[src/rtl/demux_pkg.sv]
// demux_pkg: shared width, channel count and channel select constants for the 1-to-4 demux
package demux_pkg;
  localparam int DEF_WIDTH = 8;
  localparam int N_CH = 4;
  localparam logic [1:0] CH0 = 2'b00;
  localparam logic [1:0] CH1 = 2'b01;
  localparam logic [1:0] CH2 = 2'b10;
  localparam logic [1:0] CH3 = 2'b11;
endpackage

[src/rtl/demux_slot.sv]
// demux_slot: one-entry EMPTY/FULL buffer; code reads zero while empty
module demux_slot
  import demux_pkg::*;
#(
  parameter int WIDTH = DEF_WIDTH
) (
  input  logic             i_clk,
  input  logic             i_rst,
  input  logic             i_load,
  input  logic             i_ready,
  input  logic [WIDTH-1:0] i_code,
  output logic [WIDTH-1:0] o_code,
  output logic             o_valid,
  output logic             o_free
);
  logic             valid_q, valid_d;
  logic [WIDTH-1:0] code_q, code_d;
  logic             drain;
  assign drain = valid_q & i_ready;
  // a load on a draining edge keeps the slot full with the new code
  always_comb begin
    valid_d = i_load | (valid_q & ~drain);
    code_d  = i_load ? i_code : (drain ? '0 : code_q);
  end
  // state register; reset wins over load and drain
  always_ff @(posedge i_clk) begin
    if (i_rst) begin
      valid_q <= 1'b0;
      code_q  <= '0;
    end else begin
      valid_q <= valid_d;
      code_q  <= code_d;
    end
  end
  assign o_code  = code_q;
  assign o_valid = valid_q;
  assign o_free  = ~valid_q | i_ready;
endmodule

[src/rtl/demux_1_4_8_bit_reg.sv]
// demux_1_4_8_bit_reg: 1-to-4 registered demux; DEMUX_XFER_CNT_EN adds o_xfer_cnt accept counter
module demux_1_4_8_bit_reg
  import demux_pkg::*;
#(
  parameter int WIDTH = DEF_WIDTH
) (
  input  logic             i_clk,
  input  logic             i_rst,
  input  logic             i_en,
  input  logic [WIDTH-1:0] i_code,
  input  logic [1:0]       i_sel_code,
  input  logic             i_valid,
  output logic             o_ready,
  output logic [WIDTH-1:0] o_code_0,
  output logic [WIDTH-1:0] o_code_1,
  output logic [WIDTH-1:0] o_code_2,
  output logic [WIDTH-1:0] o_code_3,
  output logic             o_valid_0,
  output logic             o_valid_1,
  output logic             o_valid_2,
  output logic             o_valid_3,
`ifdef DEMUX_XFER_CNT_EN
  output logic [15:0]      o_xfer_cnt,
`endif
  input  logic             i_ready_0,
  input  logic             i_ready_1,
  input  logic             i_ready_2,
  input  logic             i_ready_3
);
  logic [N_CH-1:0]  ready, free, valid, load;
  logic [WIDTH-1:0] code [N_CH];
  logic             accept;
  assign ready   = {i_ready_3, i_ready_2, i_ready_1, i_ready_0};
  assign o_ready = ~i_rst & i_en & free[i_sel_code];
  assign accept  = i_valid & o_ready;
  genvar g;
  for (g = 0; g < N_CH; g++) begin : g_slot
    assign load[g] = accept & (i_sel_code == 2'(g));
    demux_slot #(.WIDTH(WIDTH)) u_slot (
      .i_clk  (i_clk),
      .i_rst  (i_rst),
      .i_load (load[g]),
      .i_ready(ready[g]),
      .i_code (i_code),
      .o_code (code[g]),
      .o_valid(valid[g]),
      .o_free (free[g])
    );
  end
  assign o_code_0  = code[CH0];
  assign o_code_1  = code[CH1];
  assign o_code_2  = code[CH2];
  assign o_code_3  = code[CH3];
  assign o_valid_0 = valid[CH0];
  assign o_valid_1 = valid[CH1];
  assign o_valid_2 = valid[CH2];
  assign o_valid_3 = valid[CH3];
`ifdef DEMUX_XFER_CNT_EN
  logic [15:0] cnt_q;
  // accept counter, wraps naturally at 16 bits
  always_ff @(posedge i_clk) begin
    if (i_rst) cnt_q <= '0;
    else if (accept) cnt_q <= cnt_q + 16'd1;
  end
  assign o_xfer_cnt = cnt_q;
`endif
endmodule

[config.mk]
export PLATFORM = asap7
export DESIGN_NAME = demux_1_4_8_bit_reg
export DESIGN_NICKNAME = d
export VERILOG_FILES = /design/src/rtl/demux_pkg.sv /design/src/rtl/demux_slot.sv /design/src/rtl/demux_1_4_8_bit_reg.sv
export SDC_FILE = /design/constraint.sdc
export NUM_CORES = 1
export LEC_CHECK = 0
export ABC_AREA = 1
export BUFFER_PORTS_ARGS = -buffer_cell BUFx2_ASAP7_75t_R
export CAP_MARGIN = 30
export CORE_UTILIZATION = 54
export CORNER = TC
export CTS_CLUSTER_SIZE = 24
export DETAILED_ROUTE_END_ITERATION = 10
export PLACE_DENSITY_LB_ADDON = 0.15
export SETUP_SLACK_MARGIN = 50.0
export SLEW_MARGIN = 20
export SYNTH_ARGS = -nofsm -noshare
export SYNTH_HDL_FRONTEND = slang
export SYNTH_SLANG_ARGS = --single-unit
[constraint.sdc]
# times in ps, capacitances in fF
create_clock -name i_clk -period 290 [get_ports i_clk]
set_input_delay 29 -clock i_clk [delete_from_list [all_inputs] [get_ports i_clk]]
set_output_delay 29 -clock i_clk [all_outputs]
set_load 5 [all_outputs]
==> reports/results.ini, run 1 <==
[status]
status = complete, no violations

[sta]
postLayoutSetupSlackWorst_ps = 56.8
finalMaxSlewViolations = 0
timing.setup.tns_ps = 0
timing.final.crit_period_ps = 233
setup_violations = 0
unrepaired_setup_endpoints_after_global_routing = yes
timing.slew.headroom_pct = 49.5
fin_crit_sh_pct = 80.4
clock-skew-final_ps = 4.91
max_freq_mhz = 4290
worstMarginPinSlew_ps = 162
timing_hold_violations_final = 0

[placement]
place_ws_ps = 37.1
placed_cell_area_um2 = 33.5
final_weighted_congestion_in_routability_driven_placement = 0.522
place_hpwl_um = 380
buffer_ports.inserted = 54

[pwr]
vdd.ir_drop.worst_mv = 2.23
static-leakage-power_nw = 33.2
internal_power_mw = 0.211
power_switching_share_pct = 26.9
pwr_density_cell_mw_per_mm2 = 8110
netSwitchingPower_mw = 0.0777
share_comb_of_total_power_pct = 13.2
share_clk_of_total_power_pct = 35.5
sequentialPowerShare_pct = 51.3

[finish]
fin_nets = 303
final_area_um2 = 35.6
layout-drive-gt1-share_pct = 28.3
syn2layout_area_growth_pct = 22.1
insertedDiodeCount = 0

[drt]
count_of_nets_left_with_antenna_violations_after_detail_routing = 0
drt_first_pass_iters = 3
route.vias.total = 1923
drcViolationCount = 0
drt_iter0_drc = 45
post_drt_wl_per_cell_um = 1.49
totalWireLength_um = 505
drt-vias-per-instance = 5.69

[clocking]
cts.clk_slew.worst_paths_ps = 35
cts-buffers-inserted = 5
clock-sinks = 36
clock_path_buffers = 2
cts_root_buffer = BUFx2
worstSkewPairLatency_ps = 52
ctsHtreeMaxLevel = 2
tritoncts = done

[floorplanning]
initial_core_utilization_pct = 57.0
design.core.area_um2 = 51.2
fp-row-count = 26
overall_die_height_um = 9.35
io-pin-count = 55
die-area_um2 = 87.4
dieWidth_um = 9.35

[setup_path]
timing.setup.critical_path_class = register to output pin
worst-path-max-fanout = 2
r2r-end = g_slot[1].u_slot.o_code[2]
crit_start = g_slot[1].u_slot.o_valid
worstSetupEndpointType = output pin
worstPathRequired_ps = 261
setup.reg_to_reg.worst_slack_ps = 58
crit-reg2reg-launch = g_slot[1].u_slot.o_valid
crit_path_end = o_ready
timing.critical_path.arrival_ps = 204
critical_path.startpoint_type = register
reg2reg_depth = 8

[grt]
grt_pass1_wl_um = 839
grt_max_degree = 37
groute.usage.overall_pct = 7.54
overflow = 0
grt_pass1_vias = 1930

[yosys]
netlist_area_um2 = 29.2
synth_warnings = 1
post_synth_fa_ha_maj_area_fraction_pct = 0
syn_inst = 229
synth-compound-area-share_pct = 18.8
postSynthNetCount = 247
yosys_register_bits = 36
count_of_cell_types_in_the_netlist = 14
ys_seq_area_share_pct = 36.0
synth_comb_area_leader = simple AND/OR/NAND/NOR gates
post_synth.cell_area_avg_um2 = 0.127
synth_simple_gate_area_share_pct = 32.8
synth-xor-area-share_pct = 0

[hold_path]
worst_hold_path_type = input port to register

[flow_run]
drv_cap = 0

cells by family (layout without fill, tap and decap cells):
family                 Yosys count  count (layout)
AND/OR/NAND/NOR                 82              82
flip-flops                      36              36
buffers and inverters           64             121
AO/OA/AOI/OAI                   47              47
cell usage after synthesis:
master,n,area share (%)
OAI21x1,5,2.0
NAND3x1,32,18
BUFx3,4,1.2
INVx3,1,0.25
NAND2x1,40,12
DFFHQNx1,36,36
NOR2x1,8,2.4
BUFx6f,2,1.0
INVx1,44,6.6
AOI21x1,42,17
AND2x2,1,0.30
NOR2x2,1,0.50
BUFx2,12,3.0
BUFx4,1,0.35
power groups by stage:
stage	registers, mW	clock network [mW]	logic (mW)
floorplan	0.155	0	0.0308
detailed placement	0.155	0	0.0365
finish	0.148	0.102	0.0380
global route	0.148	0.107	0.0396
global placement	0.155	0	0.0364
CTS	0.148	0.103	0.0378
worst min path at each step:
stage                                from                          to  slack, ps  cells past startpoint
5_1_grt                         i_ready_1    g_slot[1].u_slot.o_valid          4                      4
3_5_place_dp   g_slot[2].u_slot.o_code[5]  g_slot[2].u_slot.o_code[5]         66                      3
4_1_cts                         i_ready_2    g_slot[2].u_slot.o_valid          4                      4
3_3_place_gp   g_slot[2].u_slot.o_code[5]  g_slot[2].u_slot.o_code[5]         65                      3
6_report                        i_ready_2    g_slot[2].u_slot.o_valid          4                      4
2_1_floorplan                   i_ready_0    g_slot[0].u_slot.o_valid         45                      3
state kept, by name (all words and copies together) (netlist names):
signal                 count
g_slot.u_slot.o_valid      4
g_slot.u_slot.o_code      32
layout by cell type, fill, tap and decap left out:
cell,count
OAI21x1,5
AOI21x1,42
NAND2x2,2
NAND2x1,38
INVx3,1
DFFHQNx1,36
AND2x2,1
BUFx10,2
BUFx2,58
BUFx3,9
NOR2x1,8
BUFx4f,1
BUFx6f,6
NAND3x1,32
INVx1,44
NOR2x2,1
final cells by class:
type                            instances  area (um^2)
Multi-Input combinational cell        129         15.2
Sequential cell                        36         10.5
Clock buffer                            8        0.889
Tap cell                               52         1.52
Timing Repair Buffer                   68         5.53
Fill cell                             305         15.6
Inverter                               45         2.00
layer usage:
layer	vias to the layer above	wire, um	GRT usage [%]
M1	813	-	-
M2	983	177	14.8
M3	96	248	15.1
M4	31	53	3.75
M5	0	26	3.13
M6	0	0	0
M7	-	0	0
worst max-delay path: stages (launching register included):
cell and delay, ps:
DFFHQNx1 61, OAI21x1 19, AOI21x1 15, OAI21x1 21, INVx1 12, BUFx3 24
what timing repair did:
| action | 4_1_cts | 5_1_grt |
|---|---|---|
| resized for setup | 2 | 7 |
| pin swaps | 3 | 2 |
| setup buffers | 8 | 0 |
| setup endpoints to repair | 37 | 35 |
| hold buffers | 0 | 0 |
stage by stage:
| step | util, % | std cells | total power, mW | hold slack [ps] |
|---|---|---|---|---|
| 6_report | 69.5 | 338 | 0.289 | 4.23 |
| 5_1_grt | 69.5 | 338 | 0.295 | 3.86 |
| 4_1_cts | 69.2 | 338 | 0.289 | 3.56 |
| 3_5_place_dp | 65.5 | 322 | 0.191 | 65.9 |
| 3_3_place_gp | 65.5 | 322 | 0.191 | 65.4 |
| 2_1_floorplan | - | 229 | 0.186 | 45.1 |
No activity file was read; power rests on OpenSTA's default activity.
==> inputs of run 2 (changes only) <==
--- a/config.mk
+++ b/config.mk
@@ -8,7 +8,7 @@
 export ABC_AREA = 1
 export BUFFER_PORTS_ARGS = -buffer_cell BUFx2_ASAP7_75t_R
 export CAP_MARGIN = 30
-export CORE_UTILIZATION = 54
+export CORE_UTILIZATION = 49
 export CORNER = TC
 export CTS_CLUSTER_SIZE = 24
 export DETAILED_ROUTE_END_ITERATION = 10
==> constraint.sdc (replaced) <==
# times in ps, capacitances in fF
create_clock -name i_clk -period 190 [get_ports i_clk]
set_input_delay 19 -clock i_clk [delete_from_list [all_inputs] [get_ports i_clk]]
set_output_delay 19 -clock i_clk [all_outputs]
set_load 5 [all_outputs]
==> reports/results.ini, run 2 (synthesized netlist as in run 1, its figures left out) <==
[drt]
wl_m3_um = 285  ; was 248 um
drt_first_pass_iters = 3  ; unchanged
dr_wl_m4_um = 55  ; was 53 um
m2Wirelength_um = 212  ; was 177 um
drt-vias-per-instance = 5.61  ; was 5.69
totalWireLength_um = 573  ; was 505 um
drcViolationCount = 0  ; unchanged
drt_iter0_drc = 23  ; was 45
count_of_nets_left_with_antenna_violations_after_detail_routing = 0  ; unchanged
route.vias.total = 2256  ; was 1923
post_drt_wl_per_cell_um = 1.43  ; was 1.49 um

[setup_path]
worst-path-max-fanout = 8  ; was 2
worstSetupPathDepth = 8  ; was 5
reg2reg_depth = 8  ; unchanged
worstSetupEndpointType = register  ; was output pin
worst_path_most_repeated_cell = AOI21x1  ; was OAI21x1
crit-reg2reg-launch = g_slot[3].u_slot.o_valid  ; was g_slot[1].u_slot.o_valid
crit_path_top_delay_cell = DFFHQNx1  ; unchanged
number_of_buffers_and_inverters_on_the_critical_path = 1  ; was 2
crit_path_end = g_slot[3].u_slot.o_code[0]  ; was o_ready
r2r-end = g_slot[3].u_slot.o_code[0]  ; was g_slot[1].u_slot.o_code[2]
cp_cell_sequence = OAI21x1, AOI21x1, OAI21x1, NOR2x2, AOI21x1, BUFx6f, NAND2x1, AOI21x1  ; was OAI21x1, AOI21x1, OAI21x1, INVx1, BUFx3
setup.reg_to_reg.worst_slack_ps = -39  ; was 58 ps
critical_path.startpoint_type = register  ; unchanged
crit_path_max_incr_delay_ps = 61  ; about the same
crit_start = g_slot[3].u_slot.o_valid  ; was g_slot[1].u_slot.o_valid
timing.critical_path.max_delay_family = compound AO/OA/AOI/OAI gates  ; was flip-flops
timing.setup.critical_path_class = register to register  ; was register to output pin
timing.critical_path.arrival_ps = 264  ; was 204 ps
worstPathRequired_ps = 225  ; was 261 ps

[sta]
timing.final.crit_period_ps = 229
finalMaxSlewViolations = 0  ; unchanged
timing.setup.tns_ps = -1307  ; was 0 ps
setup_violations = 37  ; was 0
fin_crit_sh_pct = 120
clock-skew-final_ps = 4.72  ; was 4.91 ps
max_freq_mhz = 4370
worstMarginPinSlew_ps = 181  ; was 162 ps
timing.slew.headroom_pct = 43.4  ; was 49.5%
timing_hold_violations_final = 0  ; unchanged
postLayoutSetupSlackWorst_ps = -38.7  ; was 56.8 ps
unrepaired_setup_endpoints_after_global_routing = yes  ; unchanged

[pwr]
pwr_density_cell_mw_per_mm2 = 9860  ; was 8110 mW/mm^2
vdd.ir_drop.worst_mv = 3.77  ; was 2.23 mV
post_layout_power_mw = 0.414  ; was 0.289 mW
static-leakage-power_nw = 48.7  ; was 33.2 nW

[clocking]
clock_path_buffers = 2  ; unchanged
worstSkewPairLatency_ps = 52  ; about the same
cts-buffers-inserted = 5  ; unchanged
ctsHtreeMaxLevel = 2  ; unchanged
clock-sinks = 36  ; unchanged
cts.clk_slew.worst_paths_ps = 33  ; was 35 ps
cts_root_buffer = BUFx2  ; unchanged
tritoncts = done  ; unchanged

[floorplanning]
io-pin-count = 55  ; unchanged
design.core.area_um2 = 58.0  ; was 51.2 um^2
initial_core_utilization_pct = 50.3  ; was 57.0%
die-area_um2 = 94.4  ; was 87.4 um^2
dieWidth_um = 9.71  ; was 9.35 um
overall_die_height_um = 9.71  ; was 9.35 um
fp-row-count = 28  ; was 26

[status]
failed_checks = negative setup slack
status = finished, violations left  ; was complete, no violations

[placement]
final_weighted_congestion_in_routability_driven_placement = 0.508  ; was 0.522
place_ws_ps = -30.6  ; was 37.1 ps
place_hpwl_um = 389  ; was 380 um
buffer_ports.inserted = 54  ; unchanged

[finish]
number_of_flip_flops_under_the_largest_register_name = 32  ; unchanged
most_used_cells_in_the_layout_excluding_fill_and_tap_cells = BUFx3, AOI21x1, NAND2x1  ; was BUFx2, INVx1, AOI21x1
layout.cells.most_common = BUFx3  ; was BUFx2
syn2layout_area_growth_pct = 44.1  ; was 22.1%
layout-drive-gt1-share_pct = 43.9  ; was 28.3%
fillerInstances = 312  ; was 305
fin_nets = 363  ; was 303
insertedDiodeCount = 0  ; unchanged

[grt]
grt_max_degree = 37  ; unchanged
grt_pass1_vias = 2204  ; was 1930
groute.usage.overall_pct = 7.64  ; was 7.54%
grt_pass1_wl_um = 939  ; was 839 um
overflow = 0  ; unchanged

[hold_path]
worst_hold_path_type = input port to register  ; unchanged
min_from = i_code[6]  ; was i_ready_2

[flow_run]
drv_cap = 0  ; unchanged

[run 2: cell count changes in the layout (fill, tap and decap cells not counted)]
cell,previous run,this run
BUFx2,58,28
INVx3,1,5
BUFx6f,6,16
INVx2,0,6
NAND2x2,2,3
INVx1,44,34
BUFx3,9,91
BUFx10,2,0
NAND2x1,38,37
[run 2: layer usage]
metal,track usage [%],share of wire (%)
M2,15.3,37
M3,15.9,50
M4,3.42,9.6
M5,2.42,3.3
M6,0,0
M7,0,0
[run 2: worst min path at each step]
stage / slack (ps) / end / cells after the start
2_1_floorplan: 35 / g_slot[0].u_slot.o_valid / 3
3_3_place_gp: 57 / g_slot[1].u_slot.o_valid / 4
3_5_place_dp: 57 / g_slot[1].u_slot.o_valid / 4
4_1_cts: 2 / g_slot[0].u_slot.o_code[7] / 3
5_1_grt: 0.5 / g_slot[3].u_slot.o_code[6] / 3
6_report: 3 / g_slot[0].u_slot.o_code[6] / 3
[run 2: cell type report]
type | instances | area, um^2 | share of cell area (%)
clock buffers | 8 | 0.627 | 1.49
inverters | 45 | 2.20 | 5.24
multi-input cells | 129 | 15.2 | 36.2
flip-flops and latches | 36 | 10.5 | 25.0
well taps | 56 | 1.63 | 3.89
repair buffers | 128 | 11.8 | 28.1
[run 2: tightest hold or removal path, stage by stage]
cell and delay (ps):
BUFx2 23, NAND3x1 18, AOI21x1 10
[run 2: timing repair]
| action | 4_1_cts | 5_1_grt |
|---|---|---|
| endpoints found under the hold margin | 4 | 0 |
| setup buffers | 33 | 18 |
| hold buffers | 4 | 0 |
| setup endpoints to repair | 73 | 73 |
| resized for setup | 65 | 9 |
| pin swaps | 4 | 2 |
[run 2: per-stage QoR]
| step | hold WS (ps) | utilization [%] | area [um^2] | instances |
|---|---|---|---|---|
| finish | 2.73 | 72.5 | 42.0 | 402 |
| global route | 0.453 | 72.5 | 42.0 | 402 |
| CTS | 1.83 | 69.2 | 40.1 | 384 |
| detailed placement | 56.9 | 60.6 | 35.1 | 339 |
| global placement | 56.8 | 60.6 | 35.1 | 339 |
| floorplan | 35.1 | - | 29.2 | 229 |
[run 2: report_power, final]
group | switching (mW) | internal (mW) | leakage [nW]
Combinational | 0.0442 | 0.0239 | 40.2
Clock | 0.0730 | 0.0467 | 0.614
Sequential | 0.000737 | 0.226 | 7.88
Total | 0.118 | 0.296 | 48.7
==> inputs of run 3 (changes only) <==
--- a/config.mk
+++ b/config.mk
@@ -8,7 +8,7 @@
 export ABC_AREA = 1
 export BUFFER_PORTS_ARGS = -buffer_cell BUFx2_ASAP7_75t_R
 export CAP_MARGIN = 30
-export CORE_UTILIZATION = 49
+export CORE_UTILIZATION = 58
 export CORNER = TC
 export CTS_CLUSTER_SIZE = 24
 export DETAILED_ROUTE_END_ITERATION = 10
==> constraint.sdc (replaced) <==
# times in ps, capacitances in fF
create_clock -name i_clk -period 270 [get_ports i_clk]
set_input_delay 27 -clock i_clk [delete_from_list [all_inputs] [get_ports i_clk]]
set_output_delay 27 -clock i_clk [all_outputs]
set_load 5 [all_outputs]
==> reports/results.ini, run 3 (synthesized netlist as in run 1, its figures left out) <==
[finish]
syn2layout_area_growth_pct = 25.9  ; was 44.1%
insertedDiodeCount = 0  ; unchanged
most_used_cells_in_the_layout_excluding_fill_and_tap_cells = BUFx2, INVx1, AOI21x1  ; was BUFx3, AOI21x1, NAND2x1
area_of_all_sequential_standard_cells_um2 = 10.5  ; unchanged
layout.cells.most_common = BUFx2  ; was BUFx3
multi_input_area_um2 = 16.2  ; was 15.2 um^2
postLayoutCoreUtil_pct = 77.5  ; was 72.5%
number_of_flip_flops_under_the_largest_register_name = 32  ; unchanged
layout-drive-gt1-share_pct = 34.9  ; was 43.9%
fin_nets = 307  ; was 363
final_area_um2 = 36.7  ; was 42.0 um^2
fillerInstances = 239  ; was 312

[drt]
route.vias.total = 1973  ; was 2256
m2Wirelength_um = 181  ; was 212 um
drt-vias-per-instance = 5.82  ; was 5.61
count_of_nets_left_with_antenna_violations_after_detail_routing = 0  ; unchanged
drt_iter0_drc = 29  ; was 23
totalWireLength_um = 505  ; was 573 um
drcViolationCount = 0  ; unchanged
drt_first_pass_iters = 3  ; unchanged
wl_m3_um = 232  ; was 285 um
dr_wl_m4_um = 56  ; was 55 um
post_drt_wl_per_cell_um = 1.49  ; was 1.43 um

[pwr]
vdd.ir_drop.worst_mv = 2.91  ; was 3.77 mV
pwr_density_cell_mw_per_mm2 = 7910  ; was 9860 mW/mm^2
static-leakage-power_nw = 35.5  ; was 48.7 nW

[clocking]
tritoncts = done  ; unchanged
cts.clk_slew.worst_paths_ps = 33  ; about the same
ctsHtreeMaxLevel = 2  ; unchanged
cts_root_buffer = BUFx2  ; unchanged
clock_path_buffers = 2  ; unchanged
clock-sinks = 36  ; unchanged
worstSkewPairLatency_ps = 51  ; was 52 ps
cts-buffers-inserted = 5  ; unchanged

[floorplanning]
die-area_um2 = 82.6  ; was 94.4 um^2
overall_die_height_um = 9.09  ; was 9.71 um
io-pin-count = 55  ; unchanged
design.core.area_um2 = 47.4  ; was 58.0 um^2
dieWidth_um = 9.09  ; was 9.71 um
initial_core_utilization_pct = 61.5  ; was 50.3%
fp-row-count = 25  ; was 28

[sta]
max_freq_mhz = 4160  ; was 4370 MHz
worstMarginPinSlew_ps = 173  ; was 181 ps
fin_crit_sh_pct = 89.0  ; was 120%
timing.final.crit_period_ps = 240  ; was 229 ps
clock-skew-final_ps = 4.86  ; was 4.72 ps
unrepaired_setup_endpoints_after_global_routing = yes  ; unchanged
finalMaxSlewViolations = 0  ; unchanged
timing.setup.tns_ps = 0  ; was -1307 ps
timing_hold_violations_final = 0  ; unchanged
timing.slew.headroom_pct = 45.9  ; was 43.4%
hold_ws_ps = 3.80  ; was 2.73 ps
setup_violations = 0  ; was 37

[hold_path]
whs_path_depth = 4  ; was 3
worst_hold_path_type = input port to register  ; unchanged

[flow_run]
drv_cap = 0  ; unchanged

[grt]
overflow = 0  ; unchanged
grt_pass1_wl_um = 859  ; was 939 um
grt_max_degree = 37  ; unchanged
grt_pass1_vias = 1977  ; was 2204
groute.usage.overall_pct = 8.46  ; was 7.64%

[setup_path]
worst-path-max-fanout = 8  ; unchanged
worstPathRequired_ps = 306  ; was 225 ps
reg2reg_depth = 8  ; unchanged
critical_path.startpoint_type = register  ; unchanged
timing.setup.critical_path_class = register to register  ; unchanged
worstSetupEndpointType = register  ; unchanged
timing.critical_path.arrival_ps = 277  ; was 264 ps

[placement]
placed_cell_area_um2 = 33.6  ; was 35.1 um^2
buffer_ports.inserted = 54  ; unchanged
final_weighted_congestion_in_routability_driven_placement = 0.509  ; was 0.508
place_hpwl_um = 376  ; was 389 um

[status]
status = complete, no violations  ; was finished, violations left

## run 3: final cells by class
class / count / area share, %
clock buffers: 7 / 1.75
inverters: 45 / 5.44
multi-input cells: 129 / 44.0
flip-flops and latches: 36 / 28.6
well taps: 50 / 3.97
repair buffers: 72 / 16.2
## run 3: final timing paths
check / startpoint / endpoint / slack [ps]
worst min-delay path: i_ready_3 / g_slot[3].u_slot.o_valid / 4
worst max-delay path: g_slot[1].u_slot.o_valid / g_slot[3].u_slot.o_code[6] / 30
worst min register to register: g_slot[2].u_slot.o_code[1] / g_slot[2].u_slot.o_code[1] / 65
worst max register to register: g_slot[1].u_slot.o_valid / g_slot[3].u_slot.o_code[6] / 30
## run 3: through the flow
stage | total power [mW] | cells | setup slack (ps)
2_1_floorplan | 0.199 | 229 | 18.8
3_3_place_gp | 0.206 | 321 | 19.9
3_5_place_dp | 0.206 | 321 | 15.4
4_1_cts | 0.291 | 339 | 33.4
5_1_grt | 0.298 | 339 | 21.1
6_report | 0.290 | 339 | 29.6
## run 3: metal layers
layer	global-route usage (%)	part of all wire, %	vias to the layer above
M5	4.17	6.7	0
M1	-	-	820
M4	4.34	11	33
M3	15.8	46	107
M2	17.2	36	1013
M6	0	0	0
M7	0	0	-
## run 3: power by group
group | leakage, nW | switching [mW] | internal, mW | total, mW
Clock | 0.716 | 0.0501 | 0.0380 | 0.0881
Sequential | 7.88 | 0.000474 | 0.159 | 0.159
Combinational | 26.9 | 0.0304 | 0.0125 | 0.0429
## run 3: worst max-delay path, stage by stage, from the launching register on
cell and delay [ps]:
DFFHQNx1 62, OAI21x1 19, AOI21x1 14, OAI21x1 22, NOR2x2 31, AOI21x1 21, BUFx6f 30, NAND2x2 11
AOI21x1 12
## run 3: repair_timing
| action | CTS | global route |
|---|---|---|
| setup endpoints to repair | 35 | 35 |
| gates resized for setup | 19 | 4 |
| endpoints found under the hold margin | 0 | 0 |
| pin swaps | 7 | 8 |
| cloned | 0 | 0 |
| hold buffers | 0 | 0 |
| setup buffers | 11 | 0 |
